==> src/rtl/instr_seq_pkg.sv <==
// Shared types and encodings for the instr_sequencer control block.
// The retire counter is enabled by defining INSTR_SEQ_RETIRE_CNT_EN.
package instr_seq_pkg;

  localparam int unsigned INSTR_W    = 32;
  localparam int unsigned REG_ADDR_W = 5;
  localparam int unsigned ALU_CTRL_W = 3;
  localparam int unsigned RETIRED_W  = 32;
  localparam int unsigned PC_STEP    = 4;

  localparam logic [6:0] OPC_OP_IMM = 7'b0010011;
  localparam logic [6:0] OPC_BRANCH = 7'b1100011;
  localparam logic [2:0] F3_ADDI    = 3'b000;
  localparam logic [2:0] F3_BNE     = 3'b001;

  localparam logic [ALU_CTRL_W-1:0] ALU_ADD = 3'b000;
  localparam logic [ALU_CTRL_W-1:0] ALU_CMP = 3'b111;

  typedef enum logic [1:0] {
    ST_FETCH  = 2'd0,
    ST_DECODE = 2'd1,
    ST_EXEC   = 2'd2,
    ST_TRAP   = 2'd3
  } state_t;

  typedef enum logic [1:0] {
    CLS_ADDI    = 2'd0,
    CLS_BNE     = 2'd1,
    CLS_ILLEGAL = 2'd2
  } cls_t;

  // Map opcode/funct3 onto the supported instruction classes.
  function automatic cls_t classify(input logic [6:0] opcode, input logic [2:0] funct3);
    if (opcode == OPC_OP_IMM && funct3 == F3_ADDI) return CLS_ADDI;
    if (opcode == OPC_BRANCH && funct3 == F3_BNE)  return CLS_BNE;
    return CLS_ILLEGAL;
  endfunction

endpackage

==> src/rtl/instr_sequencer_imm_gen.sv <==
// I-type and B-type immediate extraction with sign extension.
module imm_gen
  import instr_seq_pkg::*;
#(
  parameter int unsigned DATA_WIDTH = 32
) (
  input  logic [INSTR_W-1:0]    ir,
  output logic [DATA_WIDTH-1:0] imm_i,
  output logic [DATA_WIDTH-1:0] imm_b
);

  localparam int unsigned I_W = 12;
  localparam int unsigned B_W = 13;

  logic [I_W-1:0] i_raw;
  logic [B_W-1:0] b_raw;
  logic           unused_ir_bits;

  // Raw immediate fields; B-type offsets are always even.
  assign i_raw = ir[31:20];
  assign b_raw = {ir[31], ir[7], ir[30:25], ir[11:8], 1'b0};

  // Sign-extend to the datapath width.
  assign imm_i = DATA_WIDTH'($signed(i_raw));
  assign imm_b = DATA_WIDTH'($signed(b_raw));

  // Register-address and opcode bits are not part of either immediate.
  assign unused_ir_bits = ^{ir[19:12], ir[6:0]};

endmodule

==> src/rtl/instr_sequencer.sv <==
// Multi-cycle fetch/decode/execute sequencer for the addi/bne subset.
// Optional retire counter: define INSTR_SEQ_RETIRE_CNT_EN to add the 'retired' port.
module instr_sequencer
  import instr_seq_pkg::*;
#(
  parameter int unsigned           ADDR_WIDTH = 32,
  parameter int unsigned           DATA_WIDTH = 32,
  parameter logic [ADDR_WIDTH-1:0] RESET_PC   = '0
) (
  input  logic                  clk,
  input  logic                  rst,
  input  logic                  run,
  output logic                  imem_req,
  input  logic                  imem_valid,
  input  logic [INSTR_W-1:0]    instr,
  output logic [ADDR_WIDTH-1:0] pc,
  output logic [REG_ADDR_W-1:0] rs1,
  output logic [REG_ADDR_W-1:0] rs2,
  output logic [REG_ADDR_W-1:0] rd,
  output logic [DATA_WIDTH-1:0] ImmOp,
  output logic [ALU_CTRL_W-1:0] ALU_ctrl,
  output logic                  ALUsrc,
  output logic                  RegWrite,
  input  logic                  eq,
  output logic                  trap
`ifdef INSTR_SEQ_RETIRE_CNT_EN
  ,
  output logic [RETIRED_W-1:0]  retired
`endif
);

  state_t                state;
  cls_t                  cls;
  cls_t                  dec_cls;
  logic [INSTR_W-1:0]    ir;
  logic [DATA_WIDTH-1:0] imm_i;
  logic [DATA_WIDTH-1:0] imm_b;
  logic [ADDR_WIDTH-1:0] pc_seq;
  logic [ADDR_WIDTH-1:0] pc_tgt;
  logic                  bne_taken;
  logic                  exec_trap;
  logic                  exec_retire;

  imm_gen #(
    .DATA_WIDTH (DATA_WIDTH)
  ) u_imm_gen (
    .ir    (ir),
    .imm_i (imm_i),
    .imm_b (imm_b)
  );

  // Decode classification of the held instruction.
  assign dec_cls = classify(ir[6:0], ir[14:12]);

  // Next-PC candidates; both wrap modulo 2^ADDR_WIDTH.
  assign pc_seq = pc + ADDR_WIDTH'(PC_STEP);
  assign pc_tgt = pc + ADDR_WIDTH'($signed(ImmOp));

  // Branch resolution using the ALU equality flag sampled at the end of EXEC.
  assign bne_taken   = (cls == CLS_BNE) && !eq;
  assign exec_trap   = bne_taken && (pc_tgt[1:0] != 2'b00);
  assign exec_retire = (state == ST_EXEC) && !exec_trap;

  // Register addresses are straight IR fields.
  assign rs1 = ir[19:15];
  assign rs2 = ir[24:20];
  assign rd  = ir[11:7];

  // Moore decode of state and class; reset masks the request and write strobe.
  assign imem_req = (state == ST_FETCH) && run && !rst;
  assign RegWrite = (state == ST_EXEC) && (cls == CLS_ADDI) && !rst;
  assign ALUsrc   = (state == ST_EXEC) && (cls == CLS_ADDI);
  assign ALU_ctrl = ((state == ST_EXEC) && (cls == CLS_BNE)) ? ALU_CMP : ALU_ADD;

  // Sequencer FSM with PC, IR, immediate and sticky trap.
  always_ff @(posedge clk) begin
    if (rst) begin
      state <= ST_FETCH;
      cls   <= CLS_ILLEGAL;
      ir    <= '0;
      ImmOp <= '0;
      pc    <= RESET_PC;
      trap  <= 1'b0;
    end else begin
      case (state)
        ST_FETCH: begin
          if (run && imem_valid) begin
            ir    <= instr;
            state <= ST_DECODE;
          end
        end
        ST_DECODE: begin
          cls <= dec_cls;
          case (dec_cls)
            CLS_ADDI: begin
              ImmOp <= imm_i;
              state <= ST_EXEC;
            end
            CLS_BNE: begin
              ImmOp <= imm_b;
              state <= ST_EXEC;
            end
            default: begin
              trap  <= 1'b1;
              state <= ST_TRAP;
            end
          endcase
        end
        ST_EXEC: begin
          if (exec_trap) begin
            trap  <= 1'b1;
            state <= ST_TRAP;
          end else begin
            pc    <= bne_taken ? pc_tgt : pc_seq;
            state <= ST_FETCH;
          end
        end
        ST_TRAP: begin
          trap <= 1'b1;
        end
        default: begin
          state <= ST_FETCH;
        end
      endcase
    end
  end

`ifdef INSTR_SEQ_RETIRE_CNT_EN
  // Count instructions that complete back into FETCH; wraps naturally.
  always_ff @(posedge clk) begin
    if (rst) begin
      retired <= '0;
    end else if (exec_retire) begin
      retired <= retired + RETIRED_W'(1);
    end
  end
`else
  logic unused_retire;
  assign unused_retire = exec_retire;
`endif

endmodule

==> config.mk <==
export PLATFORM = ihp-sg13g2
export DESIGN_NAME = instr_sequencer
export DESIGN_NICKNAME = d
export VERILOG_FILES = /design/src/rtl/instr_seq_pkg.sv /design/src/rtl/instr_sequencer_imm_gen.sv /design/src/rtl/instr_sequencer.sv
export SDC_FILE = /design/constraint.sdc
export NUM_CORES = 1
export LEC_CHECK = 0
export BUFFER_PORTS_ARGS = -buffer_cell sg13g2_buf_4
export CORE_MARGIN = 20
export CORE_UTILIZATION = 60
export CTS_BUF_LIST = sg13g2_buf_8
export DETAILED_ROUTE_END_ITERATION = 16
export PLACE_DENSITY = 0.81
export SLEW_MARGIN = 20
export SYNTH_ARGS = -nofsm -noshare
export SYNTH_HDL_FRONTEND = slang
export SYNTH_HIERARCHICAL = 1
export SYNTH_SLANG_ARGS = --single-unit
==> constraint.sdc <==
create_clock -name clk -period 3.02 [get_ports clk]
set_clock_uncertainty 0.2 [all_clocks]
set_input_delay 0.906 -clock clk [delete_from_list [all_inputs] [get_ports clk]]
set_output_delay 0.906 -clock clk [all_outputs]
set_load 0.1 [all_outputs]
==> results.cfg, run 1 <==
[status]
status = finished with violations
violations = fanout limit

[floorplanning]
core-area_um2 = 21200
initial_utilization_pct = 62.1
dieWidth_um = 188
fp.dieH_um = 188
n_tap_cell = 0
design.portCount = 123
fp-row-count = 38
dieArea_um2 = 35400

[finish]
final_cells = 1143
antenna_cells = 0
multi_input_area_um2 = 6720
fillers = 1105
final_common_cell = nand2_1
register_area_um2 = 4950
final_cell_mix = nand2_1 (172), buf_4 (122), a21oi_1 (105)
nets = 1171
syn_to_final_growth_pct = 16.6
drive_gt1_share_pct = 13.0

[worst_setup_path]
worstSetupPathType = register to register
crit_path_end = pc[31]
critPathRequiredTime_ps = 2930
cpMaxStageDelayCell = a221oi_1
critPathCaptureType = register
regToRegEndpoint = pc[31]
r2r_cells = 12
cpPeakStageDelay_ps = 300
r2r_slack_ps = 340
crit_path_start = pc[14]
startpoint_type = register
worstPathCellList = xnor2_1 > or4_1 > or3_1 > a21oi_1 > a221oi_1 > or2_1 > a221oi_1 > nor3_1 > nor3_2 > mux2_1 > a22oi_1 > mux2_1
worstPathArrival_ps = 2590
crit_fanout = 8
reg2reg_from = pc[14]

[logic_synthesis]
synth_area_um2 = 13200
ys.flop_type = dfrbpq_1
ys_warn_count = 4
synth.ff_latch_count = 101
muxShareOfSynthArea_pct = 5.51
synth_compound_area_share_pct = 14.1
ys_seq_area_share_pct = 37.5
syn-instance-count = 984
synth_xor_area_share_pct = 5.29
ys_types = 37
synth_comb_area_leader = simple AND/OR/NAND/NOR gates
avgSynthCellArea_um2 = 13.4
synthSimpleGateAreaFrac_pct = 26.0

[routing]
wire_per_inst_um = 22.4
metal4_length_mm = 1.04
wl_mm = 25.6
firstDrtPassIters = 5
drtIter0Drc = 376
ant_nets = 0
via_per_inst = 5.60
metal2_length_mm = 13.1
dr_wl_metal3_mm = 11.5
num_vias = 6401
route.detailed.drc = 0

[global_routing]
grt_first_pass_wirelength_mm = 40.9
gr-total-overflow = 0
grt_max_degree = 17
grt_antenna_before_repair = 0
grt_usage_pct = 9.78
grt-busiest-layer = Metal2
use_metal2_pct = 24.4
grtUsagemetal4_pct = 0.0754
grt_pass1_vias = 6357
metal3_usage_pct = 15.6

[sta]
period_share_pct = 88.7
relSlewSlack_pct = 83.3
drv_slew = 0
rsz0062_at_grt = no
fanout_violations = 1
fin_crit_ps = 2680
setup_violations = 0
worstMarginPinSlew_ps = 420
fin_tns_setup_ps = 0
finalHoldViolCount = 0
fmax_mhz = 373

[clock_tree]
insertion_delay_ps = 230
clk_path_buf_depth = 2
numCtsBuffers = 17
postCtsSetupRepairBufs = 0
cts_root_buf = buf_8
htree_levels = 4
path_clk_slew_ps = 40
tritoncts = built
postCtsHoldBufs = 0
post_cts_resized = 0
cts_sinks = 101

[power]
swShare_pct = 16.5
seqPwrFrac_pct = 66.5
ir_drop_mv = 4.27
p_clk_share_pct = 27.4
p_leak_nw = 432
internal-power_w = 0.00232
comb_power_share_pct = 6.1
switchingPower_w = 0.000458
power_per_cell_area_nw_per_um2 = 181

[placement]
gp_routability_congestion = 0.569
dp_cells = 1115
portBuffers = 122
place_hpwl_mm = 20.9

[hold_path]
hp-class = register to register
hold_depth = 2

[job]
max_cap_viol_count = 0
## metrics by stage
| step | total power (W) | hold slack, ps | utilization (%) | instance area [um2] | setup slack [ps] |
|---|---|---|---|---|---|
| after floorplan | 0.00199 | 75.5 | - | 13900 | 77.6 |
| after global routing | 0.00286 | 114 | 72.4 | 15400 | 182 |
| after detailed placement | 0.00203 | 88.5 | 70.2 | 14900 | 338 |
| after CTS | 0.00279 | 98.7 | 72.4 | 15400 | 346 |
| final | 0.00277 | 91.5 | 72.4 | 15400 | 342 |
| after global placement | 0.00203 | 74.6 | 70.2 | 14900 | 399 |
## worst min-delay path by stage
stage | from | to | slack (ps)
finish | trap | trap | 90
global route | trap | trap | 110
CTS | trap | trap | 100
detailed placement | trap | trap | 90
global placement | trap | trap | 70
floorplan | ir[15] | ir[15] | 80
## metal layers
layer,vias up,part of all wire (%)
Metal2,2767,51
Metal3,148,45
Metal1,3482,-
Metal5,-,0.023
Metal4,4,4.1
## cell families after synthesis
| logic type | Yosys count |
|---|---|
| simple gates | 406 |
| mux | 40 |
| flops | 101 |
| xor+xnor | 48 |
| other cells | 2 |
| buf+inv | 198 |
| compound gates | 189 |
## sequential cells by signal, summed over array words and instances (netlist names)
name,flops
pc,32
ir,32
trap,1
state,2
ImmOp,32
cls,2
## layout make-up
class                           instances  share of cell area, %
Clock buffer                           17                   2.61
Clock inverter                         11                  0.390
Inverter                               30                   1.06
Multi-Input combinational cell        683                   43.7
Sequential cell                       101                   32.2
Tie cell                              102                   4.82
Timing Repair Buffer                  199                   15.2
## cell usage after synthesis, types with 2 or more instances
cell type | number | area share [%]
xnor2_1 | 33 | 3.6
nand3b_1 | 5 | 0.48
nand3_1 | 28 | 1.9
dfrbpq_1 | 101 | 38
and3_1 | 6 | 0.58
nand4_1 | 12 | 0.99
a21o_1 | 14 | 1.3
a221oi_1 | 11 | 1.2
nor2_2 | 2 | 0.17
buf_8 | 2 | 0.36
inv_1 | 30 | 1.2
xor2_1 | 15 | 1.7
a22oi_1 | 13 | 1.1
nor3_1 | 32 | 2.2
and2_1 | 19 | 1.3
buf_2 | 18 | 1.2
o21ai_1 | 45 | 3.1
and4_1 | 3 | 0.33
or4_1 | 5 | 0.55
buf_4 | 4 | 0.44
nor2b_1 | 10 | 0.69
nand2b_1 | 5 | 0.34
mux2_1 | 40 | 5.5
or2_1 | 11 | 0.76
or3_1 | 10 | 0.96
buf_1 | 143 | 7.9
nor4_1 | 9 | 0.74
a21oi_1 | 105 | 7.2
nand2_1 | 172 | 9.5
nor2_1 | 74 | 4.1
## critical path: cells and delay by family (launching register included)
kind	cells	cell delay [ps]
AOI/OAI and AO/OA	4	700
muxes	2	380
xor gates and xnor gates	1	110
DFF	1	270
and+or+nand+nor	5	890
## power by group through the flow
stage          combinational [W]  sequential, W  clock (W)
2_1_floorplan           0.000121        0.00187          0
3_3_place_gp            0.000165        0.00186          0
3_5_place_dp            0.000166        0.00187          0
4_1_cts                 0.000167        0.00185   0.000778
5_1_grt                 0.000183        0.00185   0.000828
6_report                0.000168        0.00185   0.000760
Note: power is estimated with default switching activity, not from simulation.
==> run 2, diff against run 1 <==
Settings changed: CELL_PAD_IN_SITES_DETAIL_PLACEMENT set to 0, CELL_PAD_IN_SITES_GLOBAL_PLACEMENT set to 1, CORE_UTILIZATION 60 to 30, PLACE_DENSITY 0.81 to 0.55.
==> run 2 against run 1 <==
Effect of this change: non-clock buffer count rose by 16; setup slack got worse by 120 ps; final area rose by 0.84%; register-to-register slack got worse by 120 ps; routed wire length rose by 19%; critical endpoint unchanged; the flow still finishes with violations (fanout limit); clock-buffer cell count did not move; highest routed layer is now Metal4; largest power group unchanged.
==> results.cfg, run 2 (same netlist as run 1, synthesis figures left out) <==
[sta]
relSlewSlack_pct = 82.5
drv_slew = 0
finalHoldViolCount = 0
fin_tns_setup_ps = 0
rsz0062_at_grt = no
fmax_mhz = 357
fanout_violations = 1
fin_crit_ps = 2800
worstMarginPinSlew_ps = 438
period_share_pct = 92.8
setup_violations = 0

[worst_setup_path]
startpoint_type = register
crit_fanout = 8
r2r_cells = 12
critPathCaptureType = register
critPathRequiredTime_ps = 2940
worstSetupPathType = register to register
worstPathArrival_ps = 2730

[routing]
metal4_length_um = 219
dr_wl_metal3_mm = 14.6
wire_per_inst_um = 26.4
firstDrtPassIters = 4
route.detailed.drc = 0
num_vias = 6411
wl_mm = 30.6
ant_nets = 0
drtIter0Drc = 255
via_per_inst = 5.53
metal2_length_mm = 15.8
routed.top_layer = Metal4

[clock_tree]
path_clk_slew_ps = 40
cts_root_buf = buf_8
tritoncts = built
htree_levels = 4
clk_path_buf_depth = 2
insertion_delay_ps = 240
post_cts_resized = 0
numCtsBuffers = 17
cts_sinks = 101

[floorplanning]
initial_utilization_pct = 30.8
design.portCount = 123
dieWidth_um = 250
fp.dieH_um = 250
n_tap_cell = 0
dieArea_um2 = 62300
fp-row-count = 54
core-area_um2 = 42700

[finish]
reg.largest.list = ImmOp (32), ir (32), pc (32)
register_area_um2 = 4950
antenna_cells = 0
syn_to_final_growth_pct = 17.6
final_cell_mix = nand2_1 (172), buf_4 (123), a21oi_1 (105)
nets = 1187
drive_gt1_share_pct = 13.2
final_common_cell = nand2_1
multi_input_area_um2 = 6720
fillers = 2863

[global_routing]
grt_pass1_vias = 6822
gr-total-overflow = 0
grt_max_degree = 17
grt_first_pass_wirelength_mm = 47.2
grt_antenna_before_repair = 0
grt_usage_pct = 6.66

[power]
ir_drop_mv = 1.60
p_leak_nw = 1750
power_per_cell_area_nw_per_um2 = 182
power_w = 0.00282

[placement]
portBuffers = 122
place_hpwl_mm = 24.4
gp_routability_congestion = 0.519

[job]
max_cap_viol_count = 0

[status]
violations = fanout limit
status = finished with violations

[hold_path]
hold_depth = 2
hp-class = register to register
-- run 2: cell types whose count changed in the layout (fill, tap and decap cells not counted) --
cell   previous run  this run
buf_1            76        88
buf_2             1         4
buf_4           122       123
-- run 2: where the power goes --
part	switching [W]	internal (W)	total, W
Clock	0.000378	0.000422	0.000802
Sequential	0.0000115	0.00183	0.00185
Combinational	0.000109	0.0000615	0.000170
-- run 2: path summary, 6_finish.rpt --
kind	startpoint	endpoint	slack, ps
worst min-delay path	trap	trap	100
worst max-delay path	ImmOp[12]	pc[31]	220
worst min register to register	trap	trap	100
worst max register to register	ImmOp[12]	pc[31]	220
-- run 2: layout make-up --
class,count,area share [%]
Tie cell,102,4.78
Timing Repair Buffer,215,15.9
Clock buffer,17,2.59
Sequential cell,101,31.9
Inverter,30,1.05
Multi-Input combinational cell,683,43.4
Clock inverter,11,0.386
-- run 2: what timing repair did --
item / 4_1_cts / 5_1_grt
setup endpoints to repair: 0 / 2
hold buffers: 0 / 0
setup buffers: 0 / 2
-- run 2: per-layer routing --
metal / up-vias / track usage (%)
Metal1: 3524 / -
Metal2: 2852 / 15.5
Metal4: 0 / 0
Metal5: - / 0
Metal3: 35 / 11.5
-- run 2: critical path, cell delays in order (launching register included) --
cell and delay (ps):
dfrbpq_1 240, xnor2_1 130, or4_1 220, or3_1 160, a21oi_1 170, a221oi_1 170, or2_1 200, a221oi_1 380
nor3_1 140, nor3_2 200, mux2_1 200, a22oi_1 100, mux2_1 170
-- run 2: metrics by stage --
| stage | worst slack [ps] | util (%) | hold WS [ps] | instances | area, um2 |
|---|---|---|---|---|---|
| floorplan | 77.6 | - | 75.5 | 1084 | 13900 |
| global placement | 278 | 35.2 | 80.9 | 1129 | 15000 |
| detailed placement | 227 | 35.2 | 91.7 | 1129 | 15000 |
| CTS | 190 | 36.2 | 102 | 1157 | 15500 |
| global route | 2.21 | 36.3 | 120 | 1159 | 15500 |
| finish | 218 | 36.3 | 97.5 | 1159 | 15500 |
==> run 3, diff against run 2 <==
Settings changed: CORE_MARGIN 20 to not set.
==> run 3 against run 2 <==
Effect of this change: the flow still finishes with violations (fanout limit); routed wire length decreased by 0.10%; via count about the same; die area decreased by 4.0%; sequential share of layout area increased by 0.18 points; utilization decreased by 0.86 points; combinational power about the same; final area decreased by 0.56%; first-iteration DRC count increased by 9.0%; setup slack improved by 98 ps; critical endpoint unchanged.
==> results.cfg, run 3 (same netlist as run 1, synthesis figures left out) <==
[placement]
place_hpwl_mm = 24.6
pre_cts_ws_ps = 72.4
gp_routability_congestion = 0.545
portBuffers = 122
placed_cell_area_um2 = 14900

[floorplanning]
dieWidth_um = 245
initial_utilization_pct = 30.3
n_tap_cell = 0
dieArea_um2 = 59800
design.portCount = 123
fp-row-count = 55
fp.dieH_um = 245
core-area_um2 = 43500

[finish]
final_common_cell = nand2_1
reg.largest.list = ImmOp (32), ir (32), pc (32)
drive_gt1_share_pct = 12.9
syn_to_final_growth_pct = 16.9
antenna_cells = 0
multi_input_area_um2 = 6720
final_cell_area_um2 = 15400
fillers = 2938
final_cell_mix = nand2_1 (172), buf_4 (122), a21oi_1 (105)
register_area_um2 = 4950
nets = 1177
fin_util_pct = 35.4

[clock_tree]
htree_levels = 4
cts_sinks = 101
insertion_delay_ps = 240
tritoncts = built
path_clk_slew_ps = 40
cts_root_buf = buf_8
post_cts_resized = 0
postCtsSetupRepairBufs = 0
numCtsBuffers = 17
clk_path_buf_depth = 2
postCtsHoldBufs = 0

[status]
status = finished with violations
violations = fanout limit

[worst_setup_path]
r2r_slack_ps = 320
critPathRequiredTime_ps = 2940
cpMaxStageDelayCell = a221oi_1
critPathCaptureType = register
worstPathArrival_ps = 2630
worstSetupPathType = register to register
critPathTopFamily = simple AND/OR/NAND/NOR gates
startpoint_type = register
crit_fanout = 8
critical_path_buf_inv_count = 0
cpPeakStageDelay_ps = 320
worstPathCellList = xnor2_1 > or4_1 > or3_1 > a21oi_1 > a221oi_1 > or2_1 > a221oi_1 > nor3_1 > nor3_2 > mux2_1 > a22oi_1 > mux2_1

[global_routing]
grt_pass1_vias = 6846
grt_max_degree = 17
grt_usage_pct = 6.95
grt_antenna_before_repair = 0
gr-total-overflow = 0
grt_first_pass_wirelength_mm = 47.1

[routing]
firstDrtPassIters = 4
metal4_length_um = 268
via_per_inst = 5.58
wl_mm = 30.6
ant_nets = 0
drtIter0Drc = 278
routed.top_layer = Metal4
wire_per_inst_um = 26.6
metal2_length_mm = 14.9
route.detailed.drc = 0
num_vias = 6406
dr_wl_metal3_mm = 15.4

[sta]
fanout_violations = 1
period_share_pct = 89.5
finalHoldViolCount = 0
finalWorstSetupSlack_ps = 317
fin_crit_ps = 2700
worstMarginPinSlew_ps = 590
rsz0062_at_grt = no
drv_slew = 0
fin_tns_setup_ps = 0
relSlewSlack_pct = 76.5
setup_violations = 0
fmax_mhz = 370

[hold_path]
hp-class = register to register

[power]
ir_drop_mv = 7.31
power_per_cell_area_nw_per_um2 = 182
p_leak_nw = 1800
power_w = 0.00281

[job]
max_cap_viol_count = 0
[run 3: metrics by stage]
stage | hold slack, ps | instances
2_1_floorplan | 75.5 | 1084
3_3_place_gp | 89.3 | 1121
3_5_place_dp | 94.0 | 1121
4_1_cts | 104 | 1149
5_1_grt | 114 | 1149
6_report | 97.5 | 1149
[run 3: power breakdown]
group	internal (W)	switching [W]	total, W
combinational	0.0000606	0.000109	0.000170
clock	0.000422	0.000370	0.000794
sequential	0.00183	0.0000117	0.00185
[run 3: routing by layer]
metal   up-vias  global-route usage [%]
Metal5        -                       0
Metal4        0                       0
Metal3       44                    12.7
Metal2     2847                    15.3
Metal1     3515                       -
[run 3: worst reg2reg max path, stage delays in order (launching register included)]
cell and delay (ps):
dfrbpq_1 240, xnor2_1 140, or4_1 230, or3_1 140, a21oi_1 140, a221oi_1 170
or2_1 200, a221oi_1 320, nor3_1 130, nor3_2 210, mux2_1 210, a22oi_1 90
mux2_1 170
[run 3: layout make-up]
cell class                      count  share of cell area, %
Multi-Input combinational cell    683                   43.6
Sequential cell                   101                   32.1
Timing Repair Buffer              205                   15.4
Tie cell                          102                   4.80
Clock buffer                       17                   2.60
Inverter                           30                   1.06
Clock inverter                     11                  0.389
[run 3: final timing paths]
check | from | end | depth (start not counted)
max | ImmOp[10] | pc[31] | 12
min reg2reg | ir[4] | ir[4] | 2
max reg2reg | ImmOp[10] | pc[31] | 12
min | ir[4] | ir[4] | 2
